--- src/rtl/mult_div_ctrl_if.sv ---
// Request/response bundle between the main control unit and the mult/div sequencer.
// The control side (master) issues operands; the sequencer (slave) returns status and HI/LO.
interface mult_div_ctrl_if #(
    parameter int WIDTH = 32
);
    logic             i_start;
    logic             i_op;
    logic [WIDTH-1:0] i_a;
    logic [WIDTH-1:0] i_b;
    logic             o_busy;
    logic             o_done;
    logic             o_hi_lo_write;
    logic [WIDTH-1:0] o_hi;
    logic [WIDTH-1:0] o_lo;
    logic             o_div_zero_exc;

    modport master (
        output i_start, i_op, i_a, i_b,
        input  o_busy, o_done, o_hi_lo_write, o_hi, o_lo, o_div_zero_exc
    );

    modport slave (
        input  i_start, i_op, i_a, i_b,
        output o_busy, o_done, o_hi_lo_write, o_hi, o_lo, o_div_zero_exc
    );
endinterface

--- src/rtl/mult_div_ctrl.sv ---
// Iterative signed multiply (radix-2 Booth) / divide (restoring on magnitudes) sequencer
// producing HI/LO one bit per cycle; divide by zero yields a one-cycle exception pulse.
module mult_div_ctrl #(
    parameter int WIDTH = 32
) (
    input  logic           clk,
    input  logic           reset,
    mult_div_ctrl_if.slave bus
);
    localparam int CNT_W = (WIDTH > 1) ? $clog2(WIDTH) : 1;

    typedef enum logic [2:0] {S_IDLE, S_MUL, S_DIV, S_FIX, S_DONE, S_EXC} state_t;

    state_t                  r_state;
    state_t                  w_next;
    logic [CNT_W-1:0]        r_cnt;
    logic signed [WIDTH:0]   r_acc_hi;
    logic [WIDTH-1:0]        r_acc_lo;
    logic signed [WIDTH:0]   r_m;
    logic                    r_q1;
    logic                    r_op;
    logic                    r_sign_a;
    logic                    r_sign_b;
    logic [WIDTH-1:0]        r_hi;
    logic [WIDTH-1:0]        r_lo;
    logic signed [WIDTH:0]   w_addend;
    logic signed [WIDTH:0]   w_sum;
    logic signed [WIDTH:0]   w_r_sh;
    logic signed [WIDTH:0]   w_trial;
    logic                    w_last;

    function automatic logic [WIDTH-1:0] neg_val(input logic [WIDTH-1:0] v);
        return ~v + 1'b1;
    endfunction

    // 0x80..0 maps to itself and is then read as an unsigned magnitude.
    function automatic logic [WIDTH-1:0] abs_val(input logic [WIDTH-1:0] v);
        return v[WIDTH-1] ? neg_val(v) : v;
    endfunction

    assign w_last = (r_cnt == CNT_W'(WIDTH - 1));

    always_comb begin
        w_addend = '0;
        case ({r_acc_lo[0], r_q1})
            2'b01:   w_addend = r_m;
            2'b10:   w_addend = -r_m;
            default: w_addend = '0;
        endcase
        w_sum   = r_acc_hi + w_addend;
        w_r_sh  = {r_acc_hi[WIDTH-1:0], r_acc_lo[WIDTH-1]};
        w_trial = w_r_sh - r_m;
    end

    always_comb begin
        w_next             = r_state;
        bus.o_busy         = 1'b0;
        bus.o_done         = 1'b0;
        bus.o_hi_lo_write  = 1'b0;
        bus.o_div_zero_exc = 1'b0;
        case (r_state)
            S_IDLE: begin
                if (bus.i_start) begin
                    if (!bus.i_op)            w_next = S_MUL;
                    else if (bus.i_b == '0)   w_next = S_EXC;
                    else                      w_next = S_DIV;
                end
            end
            S_MUL, S_DIV: begin
                bus.o_busy = 1'b1;
                if (w_last) w_next = S_FIX;
            end
            S_FIX: begin
                bus.o_busy = 1'b1;
                w_next     = S_DONE;
            end
            S_DONE: begin
                bus.o_busy        = 1'b1;
                bus.o_done        = 1'b1;
                bus.o_hi_lo_write = 1'b1;
                w_next            = S_IDLE;
            end
            S_EXC: begin
                bus.o_div_zero_exc = 1'b1;
                w_next             = S_IDLE;
            end
            default: w_next = S_IDLE;
        endcase
    end

    always_ff @(posedge clk) begin
        if (!reset) begin
            r_state <= S_IDLE;
            r_cnt   <= '0;
            r_hi    <= '0;
            r_lo    <= '0;
        end else begin
            r_state <= w_next;
            if (r_state == S_IDLE) begin
                r_cnt <= '0;
            end else if (r_state == S_MUL || r_state == S_DIV) begin
                r_cnt <= r_cnt + 1'b1;
            end
            if (r_state == S_FIX) begin
                if (!r_op) begin
                    r_hi <= r_acc_hi[WIDTH-1:0];
                    r_lo <= r_acc_lo;
                end else begin
                    r_hi <= r_sign_a ? neg_val(r_acc_hi[WIDTH-1:0]) : r_acc_hi[WIDTH-1:0];
                    r_lo <= (r_sign_a ^ r_sign_b) ? neg_val(r_acc_lo) : r_acc_lo;
                end
            end
        end
    end

    // Shared accumulator: MUL uses {P_hi(+guard), P_lo, q-1}; DIV uses {R, Q} with r_m = |b|.
    always_ff @(posedge clk) begin
        case (r_state)
            S_IDLE: begin
                if (bus.i_start) begin
                    r_op     <= bus.i_op;
                    r_q1     <= 1'b0;
                    r_acc_hi <= '0;
                    r_sign_a <= bus.i_a[WIDTH-1];
                    r_sign_b <= bus.i_b[WIDTH-1];
                    if (!bus.i_op) begin
                        r_acc_lo <= bus.i_a;
                        r_m      <= {bus.i_b[WIDTH-1], bus.i_b};
                    end else begin
                        r_acc_lo <= abs_val(bus.i_a);
                        r_m      <= {1'b0, abs_val(bus.i_b)};
                    end
                end
            end
            S_MUL: begin
                r_acc_hi <= {w_sum[WIDTH], w_sum[WIDTH:1]};
                r_acc_lo <= {w_sum[0], r_acc_lo[WIDTH-1:1]};
                r_q1     <= r_acc_lo[0];
            end
            S_DIV: begin
                if (!w_trial[WIDTH]) begin
                    r_acc_hi <= w_trial;
                    r_acc_lo <= {r_acc_lo[WIDTH-2:0], 1'b1};
                end else begin
                    r_acc_hi <= w_r_sh;
                    r_acc_lo <= {r_acc_lo[WIDTH-2:0], 1'b0};
                end
            end
            default: ;
        endcase
    end

    assign bus.o_hi = r_hi;
    assign bus.o_lo = r_lo;
endmodule

--- src/flat_wrapper.sv ---
// flat-port wrapper written by rule: the top's interface ports become plain ports
module mult_div_ctrl_flat 
#(
    parameter int WIDTH = 32
)
  (clk, reset, bus_i_start, bus_i_op, bus_i_a, bus_i_b, bus_o_busy, bus_o_done, bus_o_hi_lo_write, bus_o_hi, bus_o_lo, bus_o_div_zero_exc);
  mult_div_ctrl_if #(.WIDTH(WIDTH)) bus_i ();
  input  logic clk;
  input  logic reset;
  input wire logic [$bits(bus_i.i_start)-1:0] bus_i_start;
  input wire logic [$bits(bus_i.i_op)-1:0] bus_i_op;
  input wire logic [$bits(bus_i.i_a)-1:0] bus_i_a;
  input wire logic [$bits(bus_i.i_b)-1:0] bus_i_b;
  output wire logic [$bits(bus_i.o_busy)-1:0] bus_o_busy;
  output wire logic [$bits(bus_i.o_done)-1:0] bus_o_done;
  output wire logic [$bits(bus_i.o_hi_lo_write)-1:0] bus_o_hi_lo_write;
  output wire logic [$bits(bus_i.o_hi)-1:0] bus_o_hi;
  output wire logic [$bits(bus_i.o_lo)-1:0] bus_o_lo;
  output wire logic [$bits(bus_i.o_div_zero_exc)-1:0] bus_o_div_zero_exc;
  assign bus_i.i_start = bus_i_start;
  assign bus_i.i_op = bus_i_op;
  assign bus_i.i_a = bus_i_a;
  assign bus_i.i_b = bus_i_b;
  assign bus_o_busy = bus_i.o_busy;
  assign bus_o_done = bus_i.o_done;
  assign bus_o_hi_lo_write = bus_i.o_hi_lo_write;
  assign bus_o_hi = bus_i.o_hi;
  assign bus_o_lo = bus_i.o_lo;
  assign bus_o_div_zero_exc = bus_i.o_div_zero_exc;
  mult_div_ctrl #(.WIDTH(WIDTH)) u_core (.clk(clk), .reset(reset), .bus(bus_i));
endmodule
--- config.mk ---
export PLATFORM = ihp-sg13g2
export DESIGN_NAME = mult_div_ctrl_flat
export DESIGN_NICKNAME = d
export VERILOG_FILES = /design/src/rtl/mult_div_ctrl_if.sv /design/src/rtl/mult_div_ctrl.sv /design/src/flat_wrapper.sv
export SDC_FILE = /design/constraint.sdc
export NUM_CORES = 1
export LEC_CHECK = 0
export BUFFER_PORTS_ARGS = -buffer_cell sg13g2_buf_2
export CAP_MARGIN = 15
export CORE_MARGIN = 17
export CORE_UTILIZATION = 45
export DETAILED_ROUTE_END_ITERATION = 8
export MAX_ROUTING_LAYER = Metal4
export PLACE_DENSITY = 0.69
export SLEW_MARGIN = 40
export SYNTH_ARGS = -nofsm -noshare
export SYNTH_HDL_FRONTEND = slang
export SYNTH_SLANG_ARGS = --single-unit
export TNS_END_PERCENT = 10
--- constraint.sdc ---
create_clock -name clk -period 3.6 [get_ports clk]
set_input_delay 0 -clock clk [delete_from_list [all_inputs] [get_ports clk]]
set_output_delay 0 -clock clk [all_outputs]
set_load 0.02 [all_outputs]
==> impl_metrics.csv, run 1 <==
group,metric,value,unit
placed_design,port_buffers,135,
timing,holdWs,227,ps
placed_design,placed_area,28600,um2
timing,rsz0062_at_grt,"false",
power_and_ir_drop,ir_worst_vdd,0.0124,V
timing,drv_fanout,1,
global_route,grt-ovfl-total,0,
global_route,antenna_found_initial,0,
timing,slew_viol_final,0,
die,top_level_ports,136,
global_route,grt_start_max_net_pins,17,
critical_path,reg2regPathDepth,19,
timing,worstMarginPinSlew,442,ps
outcome,status,"complete, but fails checks",
die,dieArea,78300,um2
route,drc,0,
route,viasPerCell,6.01,
final_layout,layout_common_cells,"286 x o21ai_1, 229 x nand2_1, 177 x xnor2_1",
critical_path,reg2reg_to,"u_core.r_acc_hi[31]$_SDFFCE_PN0P_",
clocking,cts.sinks,174,
critical_path,critical_path_class,"flop to flop",
route,final_antenna_net_count,0,
logic_synthesis,synth_cell_types,40,
die,rows,64,
critical_path,critPathMaxFanout,8,
route,num_vias,14700,
critical_path,start_kind,"flop",
logic_synthesis,yosys_most_used_dff,"dfrbpq_1",
route,first_iter_violations,845,
critical_path,ff2ff_setup_slack,200,ps
final_layout,nets,2500,
critical_path,required,3850,ps
global_route,grt_pass1_wl,93400,um
critical_path,crit_start,"u_core.r_m[2]$_DFFE_PP_",
die,die_h,280,um
final_layout,antennaDiodeCount,0,
power_and_ir_drop,p_leak,1900,nW
power_and_ir_drop,p_per_area,421,nW/um2
final_layout,final_common_cell,"o21ai_1",
logic_synthesis,syn_area,27200,um2
final_layout,regArea,8520,um2
global_route,grtUsageTotal,13.7,%
timing,fin_setup_tns,0,ps
min_path,min_path_type,"input pin to flop",
logic_synthesis,synth_warnings,1,
job,max-cap-violations,0,
logic_synthesis,syn_area_per_cell,13.1,um2
route,wl_per_cell,24.6,um
critical_path,regToRegStartpoint,"u_core.r_m[2]$_DFFE_PP_",
clocking,cts_htree_levels,5,
clocking,root_buffer,"buf_8",
outcome,violations,"max-fanout violations",
clocking,clk_latency,380,ps
clocking,cts_tree,"built",
clocking,numCtsBuffers,49,
timing,fin_crit,3400,ps
route,dr.pass1.iters,5,
critical_path,crit_arrival,3650,ps
timing,finalCritPeriodShare,94.5,%
clocking,cts_resized,0,
critical_path,cp-end-kind,"flop",
die,n_tap_cell,0,
critical_path,endpoint,"u_core.r_acc_hi[31]$_SDFFCE_PN0P_",
final_layout,design_area,31600,um2
timing,hold_viol_final,0,
final_layout,multi_input_area,15900,um2
logic_synthesis,synth-seq-cells,174,
die,die_x,280,um
route,drt-total-wl,60200,um
logic_synthesis,ys_seq_area_share,31.4,%
timing,slew_headroom,82.4,%
final_layout,drive_above_1_share,9.45,%
placed_design,place_hpwl,47300,um
timing,clock_skew,6.73,ps
placed_design,gp_congestion,0.689,
clocking,clk_pin_slew,30,ps
clocking,clock_path_buffers,3,
final_layout,areaGrowthSynthToFinish,16.2,%
global_route,grt_pass1_vias,14500,
die,core_region_area,59300,um2
logic_synthesis,synthCells,2074,
timing,finalSetupViolCount,0,
die,start_util,45.8,%
timing,max_freq,294,MHz
final_layout,fillers,3438,
[per-layer routing]
metal | global-route usage (%) | wire [um] | up-vias
Metal5 | - | 0 | -
Metal4 | 0.374 | 2660 | 0
Metal3 | 16.4 | 27000 | 431
Metal2 | 23.7 | 30500 | 6657
Metal1 | - | - | 7605
[layout make-up]
type,count,share of cell area (%)
clock buffers,49,4.76
multi-input cells,1564,50.5
flip-flops and latches,174,27.0
clock inverters,14,0.241
tie cells,174,4.00
repair buffers,385,12.0
inverters,84,1.45
[worst min-delay path by stage]
stage                           start                              end  depth (start not counted)
after floorplan           bus_i_a[31]    u_core.r_acc_lo[31]$_DFFE_PP_                          2
after global routing            reset  u_core.bus.o_lo[2]$_SDFFE_PN0P_                          3
after global placement     bus_i_b[0]          u_core.r_m[0]$_DFFE_PP_                          3
after CTS                       reset  u_core.bus.o_lo[2]$_SDFFE_PN0P_                          3
after detailed placement   bus_i_b[0]          u_core.r_m[0]$_DFFE_PP_                          3
final                           reset  u_core.bus.o_lo[2]$_SDFFE_PN0P_                          3
[cells in the mapped netlist, drive strengths merged, types with 33 or more instances]
cell type | instances | area (um2)
xnor2 | 177 | 2570
inv | 84 | 457
o21ai | 286 | 2590
nor2b | 35 | 328
nor3 | 66 | 708
a21oi | 113 | 1060
nand3 | 33 | 299
and2 | 92 | 835
buf | 251 | 2250
nand2b | 53 | 508
nand2 | 230 | 1670
dfrbpq | 174 | 8520
nor2 | 144 | 1060
xor2 | 72 | 1050
a22oi | 94 | 1020
[flip-flops by register name, summed over array words and instances, names as in the netlist]
register and count:
u_core.r_state 3, u_core.r_acc_lo 32, u_core.r_cnt 5, u_core.r_sign_a 1, u_core.r_acc_hi 33, u_core.r_m 33
u_core.r_op 1, u_core.bus.o_lo 32, u_core.r_q1 1, u_core.r_sign_b 1, u_core.bus.o_hi 32
[critical path, cell delays in order, from the launching register on]
cell	delay, ps
dfrbpq_1	240
or3_1	250
nor3_2	200
buf_1	160
nand3_1	230
xor2_1	170
a221oi_1	320
a21oi_2	90
a21o_1	170
nor3_1	150
a221oi_1	70
and3_1	120
o21ai_1	250
a21o_2	160
nand4_1	110
a21o_2	200
a22oi_1	110
nor4_2	70
mux2_1	150
nand3_1	70
[report_power, final]
| group | internal, W | switching, W |
|---|---|---|
| Clock | 0.00133 | 0.000677 |
| Sequential | 0.00361 | 0.000533 |
| Combinational | 0.00288 | 0.00426 |
[stage by stage]
stage	cells	power [W]	utilization [%]	setup WS (ps)
4_1_cts	2439	0.0132	53.1	201
3_5_place_dp	2293	0.0111	48.2	204
3_3_place_gp	2293	0.0110	48.2	345
5_1_grt	2444	0.0142	53.2	7.34
6_report	2444	0.0133	53.2	197
2_1_floorplan	2247	0.00988	-	702
[cells by family after synthesis]
family	Yosys count	synth area share [%]
AO/OA/AOI/OAI	536	19.4
XOR/XNOR	249	13.3
other	1	0.0267
AND/OR/NAND/NOR	757	24.5
flip-flops	174	31.4
buffers and inverters	335	9.95
multiplexers	22	1.47
[timing repair]
item | in CTS | in global routing
hold buffers | 83 | 0
endpoints found under the hold margin | 86 | 0
setup buffers | 0 | 5
endpoints found under the setup margin | 0 | 5
(Power assumes the default switching activity.)
==> run 2: changes to the inputs <==
BUFFER_PORTS_ARGS = -buffer_cell sg13g2_buf_4   (was -buffer_cell sg13g2_buf_2)
==> run 2 against run 1 <==
The flow still finishes with violations (max-fanout violations). Sequential cell count stayed put. Clock power hardly changed. Die area stayed put. Count of clock-buffer cells in the layout stayed put. Clock skew is 6.2 ps higher. Largest cell class unchanged. Critical endpoint is now u_core.r_state[0]$_SDFFE_PN0P_. Final cell count is 0.20% higher. Via count is 0.34% lower. Wire length hardly changed. Highest routed layer unchanged. Final area is 2.6% higher. Combinational power is 1% higher.
==> impl_metrics.csv, run 2 (synthesis results as in run 1) <==
group,metric,value,unit
clocking,clk_latency,390,ps
final_layout,regArea,8520,um2
placed_design,placed_area,29400,um2
final_layout,final_common_cell,"o21ai_1",
final_layout,design_area,32400,um2
die,die_x,280,um
route,dr.pass1.iters,5,
die,core_region_area,59300,um2
outcome,status,"complete, but fails checks",
final_layout,multi_input_area,15900,um2
die,rows,64,
power_and_ir_drop,p_total,0.0134,W
timing,rsz0062_at_grt,"true",
critical_path,crit_start,"bus_i_b[0]",
final_layout,top_regs,"u_core.r_acc_hi (33), u_core.r_m (33)",
final_layout,fillers,3360,
timing,hold_viol_final,0,
placed_design,gp_congestion,0.643,
job,max-cap-violations,0,
timing,holdWs,188,ps
die,top_level_ports,136,
critical_path,ff2ff_setup_slack,310,ps
route,final_antenna_net_count,0,
global_route,grt_pass1_vias,14500,
global_route,antenna_found_initial,0,
final_layout,nets,2505,
power_and_ir_drop,p_per_area,414,nW/um2
global_route,grtUsageTotal,13.8,%
power_and_ir_drop,ir_worst_vdd,0.0137,V
timing,max_freq,303,MHz
route,wl_per_cell,24.6,um
timing,finalCritPeriodShare,91.6,%
critical_path,critPathMaxFanout,5,
route,drt-total-wl,60200,um
critical_path,endpoint,"u_core.r_state[0]$_SDFFE_PN0P_",
power_and_ir_drop,p_leak,1890,nW
critical_path,reg2regPathDepth,19,
final_layout,areaGrowthSynthToFinish,19.2,%
clocking,cts_htree_levels,5,
clocking,cts.sinks,174,
route,first_iter_violations,778,
min_path,hold_depth,3,
timing,slew_viol_final,0,
timing,finalSetupViolCount,0,
global_route,grt-ovfl-total,0,
critical_path,critical_path_class,"input pin to flop",
critical_path,reg2reg_to,"u_core.r_acc_hi[31]$_SDFFCE_PN0P_",
final_layout,utilization,54.6,%
die,dieArea,78300,um2
critical_path,regToRegStartpoint,"u_core.r_m[2]$_DFFE_PP_",
placed_design,dpl.cell_count,2297,
timing,clock_skew,12.9,ps
clocking,root_buffer,"buf_8",
die,n_tap_cell,0,
critical_path,crit_arrival,3530,ps
critical_path,required,3840,ps
clocking,numCtsBuffers,49,
die,die_h,280,um
critical_path,start_kind,"input pin",
die,start_util,45.8,%
final_layout,drive_above_1_share,9.39,%
timing,worstMarginPinSlew,545,ps
final_layout,layout_common_cells,"286 x o21ai_1, 229 x nand2_1, 177 x xnor2_1",
clocking,clk_pin_slew,30,ps
route,drc,0,
global_route,grt_start_max_net_pins,17,
route,viasPerCell,5.98,
outcome,violations,"max-fanout violations",
min_path,min_path_type,"input pin to flop",
timing,drv_fanout,1,
global_route,grt_pass1_wl,94200,um
placed_design,place_hpwl,47600,um
timing,slew_headroom,78.3,%
clocking,clock_path_buffers,3,
timing,fin_crit,3300,ps
final_layout,antennaDiodeCount,0,
critical_path,cp-end-kind,"flop",
placed_design,port_buffers,135,
final_layout,finalNonFillerCells,2449,
route,num_vias,14600,
clocking,cts_tree,"built",
run 2: per-stage QoR:
step / setup WS, ps / TNS (ps)
2_1_floorplan: 702 / 0
6_report: 301 / 0
5_1_grt: -15.8 / -15.8
3_3_place_gp: 437 / 0
3_5_place_dp: 311 / 0
4_1_cts: 224 / 0
run 2: how the worst min path moves through the flow:
stage,slack (ps),endpoint,startpoint
floorplan,130,u_core.r_acc_lo[31]$_DFFE_PP_,bus_i_a[31]
global route,160,u_core.bus.o_lo[4]$_SDFFE_PN0P_,reset
global placement,190,u_core.r_m[0]$_DFFE_PP_,bus_i_b[0]
detailed placement,200,u_core.bus.o_lo[4]$_SDFFE_PN0P_,reset
CTS,150,u_core.bus.o_lo[4]$_SDFFE_PN0P_,reset
finish,190,u_core.bus.o_lo[4]$_SDFFE_PN0P_,reset
run 2: area by class of cell:
type,count,share of cell area [%]
multi-input cells,1564,49.2
flip-flops and latches,174,26.3
repair buffers,390,14.3
clock buffers,49,4.64
tie cells,174,3.90
inverters,84,1.41
clock inverters,14,0.235
run 2: worst max-delay path, stage by stage:
cell	delay (ps)
dlygate4sd3_1	380
buf_4	100
nor4_2	250
and4_1	270
nand4_1	310
nor4_2	240
nand2b_1	90
or4_1	230
nor3_2	120
nand2b_2	100
nor3_2	140
nand2b_2	120
nor3_2	110
nand2b_2	90
nor3_2	100
nand2b_2	90
nor3_2	70
dlygate4sd3_1	400
nor2b_2	130
nor2_1	50
a221oi_1	150
run 2: what timing repair did:
action                     4_1_cts  5_1_grt
setup endpoints to repair        0        3
hold buffers                    88        0
resized for setup                0        0
hold endpoints to repair        85        0
setup buffers                    0        1
run 2: routing by layer:
metal,vias up,global-route usage [%],routed length (um)
Metal2,6596,24.3,30600
Metal5,-,-,0
Metal1,7601,-,-
Metal3,446,16.3,27000
Metal4,0,0.247,2670
run 2: where the power goes:
| part | switching (W) | total (W) | internal (W) |
|---|---|---|---|
| clock | 0.000685 | 0.00202 | 0.00133 |
| sequential | 0.000557 | 0.00416 | 0.00361 |
| combinational | 0.00427 | 0.00722 | 0.00295 |
==> run 3: changes to the inputs <==
CORE_ASPECT_RATIO = 0.8   (was not set)
==> run 3 against run 2 <==
The run still ends with max-fanout violations unresolved. Register-to-register slack lost 60 ps. Maximum frequency shrank 1.6%. Wire length grew 3.6%. Utilization grew 0.15 points. Via count grew 0.66%. Final area shrank 0.20%. Final cell count shrank 0.24%. Hold slack lost 150 ps. Global-route usage grew 0.18 points. Total power grew 0.51%. Sequential cell count is the same. Critical endpoint is now u_core.r_acc_hi[32]$_SDFFCE_PN0P_.
==> impl_metrics.csv, run 3 (synthesis results as in run 1) <==
group,metric,value,unit
outcome,status,"complete, but fails checks",
outcome,violations,"max-fanout violations",
timing,rsz0062_at_grt,"true",
global_route,antenna_found_initial,0,
clocking,clock_path_buffers,3,
final_layout,design_area,32300,um2
timing,worstMarginPinSlew,427,ps
critical_path,start_kind,"flop",
critical_path,crit_buf_inv,1,
timing,hold_viol_final,0,
power_and_ir_drop,p_per_area,417,nW/um2
die,top_level_ports,136,
die,rows,57,
route,drc,0,
timing,finalSetupViolCount,0,
min_path,min_path_type,"input pin to flop",
die,die_h,254,um
final_layout,final_common_cell,"o21ai_1",
final_layout,drive_above_1_share,9.50,%
placed_design,place_hpwl,49400,um
power_and_ir_drop,ir_worst_vdd,0.0220,V
power_and_ir_drop,p_leak,1870,nW
critical_path,max_stage_delay,260,ps
critical_path,cp_cell_sequence,"or3_1 -> nor3_2 -> buf_1 -> nand4_1 -> and4_1 -> nor4_1 -> nand3_1 -> a21oi_2 -> nor2_2 -> a221oi_1 -> and3_1 -> o21ai_1 -> a21o_2 -> nand4_1 -> a21o_2 -> a22oi_1 -> nor4_2 -> mux2_1 -> nand3_1",
final_layout,areaGrowthSynthToFinish,18.9,%
critical_path,cp-end-kind,"flop",
route,num_vias,14700,
timing,max_freq,298,MHz
timing,finalCritPeriodShare,93.1,%
final_layout,layout_common_cells,"286 x o21ai_1, 229 x nand2_1, 177 x xnor2_1",
critical_path,required,3850,ps
global_route,grt-ovfl-total,0,
timing,fin_setup_tns,0,ps
final_layout,multi_input_area,16000,um2
critical_path,slowest_stage,"or3_1",
critical_path,critical_path_class,"flop to flop",
die,n_tap_cell,0,
clocking,clk_latency,380,ps
global_route,grtUsageTotal,14.0,%
route,dr.pass1.iters,5,
job,max-cap-violations,0,
final_layout,regArea,8520,um2
die,start_util,46.0,%
final_layout,antennaDiodeCount,0,
clocking,cts_tree,"built",
timing,finalWorstSetupSlack,248,ps
placed_design,pre_cts_ws,161,ps
timing,drv_fanout,1,
placed_design,gp_congestion,0.685,
clocking,cts.sinks,174,
clocking,root_buffer,"buf_8",
final_layout,top_regs,"u_core.r_acc_hi (33), u_core.r_m (33)",
clocking,clk_pin_slew,40,ps
clocking,numCtsBuffers,49,
die,die_x,309,um
final_layout,fillers,3324,
route,first_iter_violations,897,
placed_design,port_buffers,135,
route,viasPerCell,6.03,
die,dieArea,78400,um2
route,final_antenna_net_count,0,
global_route,grt_pass1_wl,96900,um
timing,slew_viol_final,0,
global_route,grt_pass1_vias,14700,
global_route,grt_start_max_net_pins,17,
route,drt-total-wl,62400,um
critical_path,crit_family,"simple AND/OR/NAND/NOR gates",
critical_path,critPathMaxFanout,8,
timing,slew_headroom,83.0,%
placed_design,placed_area,29300,um2
clocking,cts_htree_levels,5,
timing,clock_skew,9.54,ps
critical_path,crit_arrival,3610,ps
timing,fin_crit,3350,ps
route,wl_per_cell,25.5,um
final_layout,nets,2499,
die,core_region_area,59100,um2
run 3: metal layers:
| layer | vias to the layer above | wire length (um) | global-route usage, % |
|---|---|---|---|
| Metal1 | 7594 | - | - |
| Metal2 | 6717 | 29800 | 22.7 |
| Metal3 | 429 | 30300 | 18.3 |
| Metal4 | 0 | 2230 | 0.0481 |
| Metal5 | - | 0 | - |
run 3: timing repair:
action / 4_1_cts / 5_1_grt
setup buffers: 0 / 2
hold endpoints to repair: 86 / 0
hold buffers: 86 / 0
endpoints found under the setup margin: 0 / 26
resized for setup: 0 / 2
run 3: area by class of cell:
type | instances | share of cell area, %
clock inverter | 14 | 0.236
inverter | 84 | 1.41
sequential | 174 | 26.4
clock buffer | 49 | 4.65
tie | 174 | 3.91
multi-input combinational | 1564 | 49.3
timing repair buffer | 384 | 14.1
run 3: worst reg2reg max path, stage by stage (launching register included):
cell and delay (ps):
dfrbpq_1 250, or3_1 260, nor3_2 160, buf_1 200, nand4_1 240, and4_1 150, nor4_1 210, nand3_1 130
a21oi_2 140, nor2_2 130, a221oi_1 170, and3_1 160, o21ai_1 140, a21o_2 180, nand4_1 50, a21o_2 150
a22oi_1 90, nor4_2 160, mux2_1 210, nand3_1 40
run 3: worst paths after layout:
check,from,end,slack [ps],cells past startpoint
worst min-delay path,bus_i_a[0],u_core.r_acc_lo[0]$_DFFE_PP_,40,5
worst min register to register,u_core.r_m[22]$_DFFE_PP_,u_core.r_m[22]$_DFFE_PP_,310,2
worst max register to register,u_core.r_m[2]$_DFFE_PP_,u_core.r_acc_hi[32]$_SDFFCE_PN0P_,250,19
worst max-delay path,u_core.r_m[2]$_DFFE_PP_,u_core.r_acc_hi[32]$_SDFFCE_PN0P_,250,19
run 3: report_power, final:
part           internal, W  switching, W  total (W)
Clock              0.00133      0.000691    0.00202
Sequential         0.00361      0.000589    0.00420
Combinational      0.00296       0.00429    0.00725
run 3: per-stage QoR:
step	instances	utilization [%]	power (W)	hold WS (ps)
3_3_place_gp	2292	49.7	0.0111	197
6_report	2443	54.7	0.0135	42.1
4_1_cts	2441	54.7	0.0134	7.50
3_5_place_dp	2292	49.7	0.0112	199
2_1_floorplan	2247	-	0.00988	130
5_1_grt	2443	54.7	0.0144	35.1
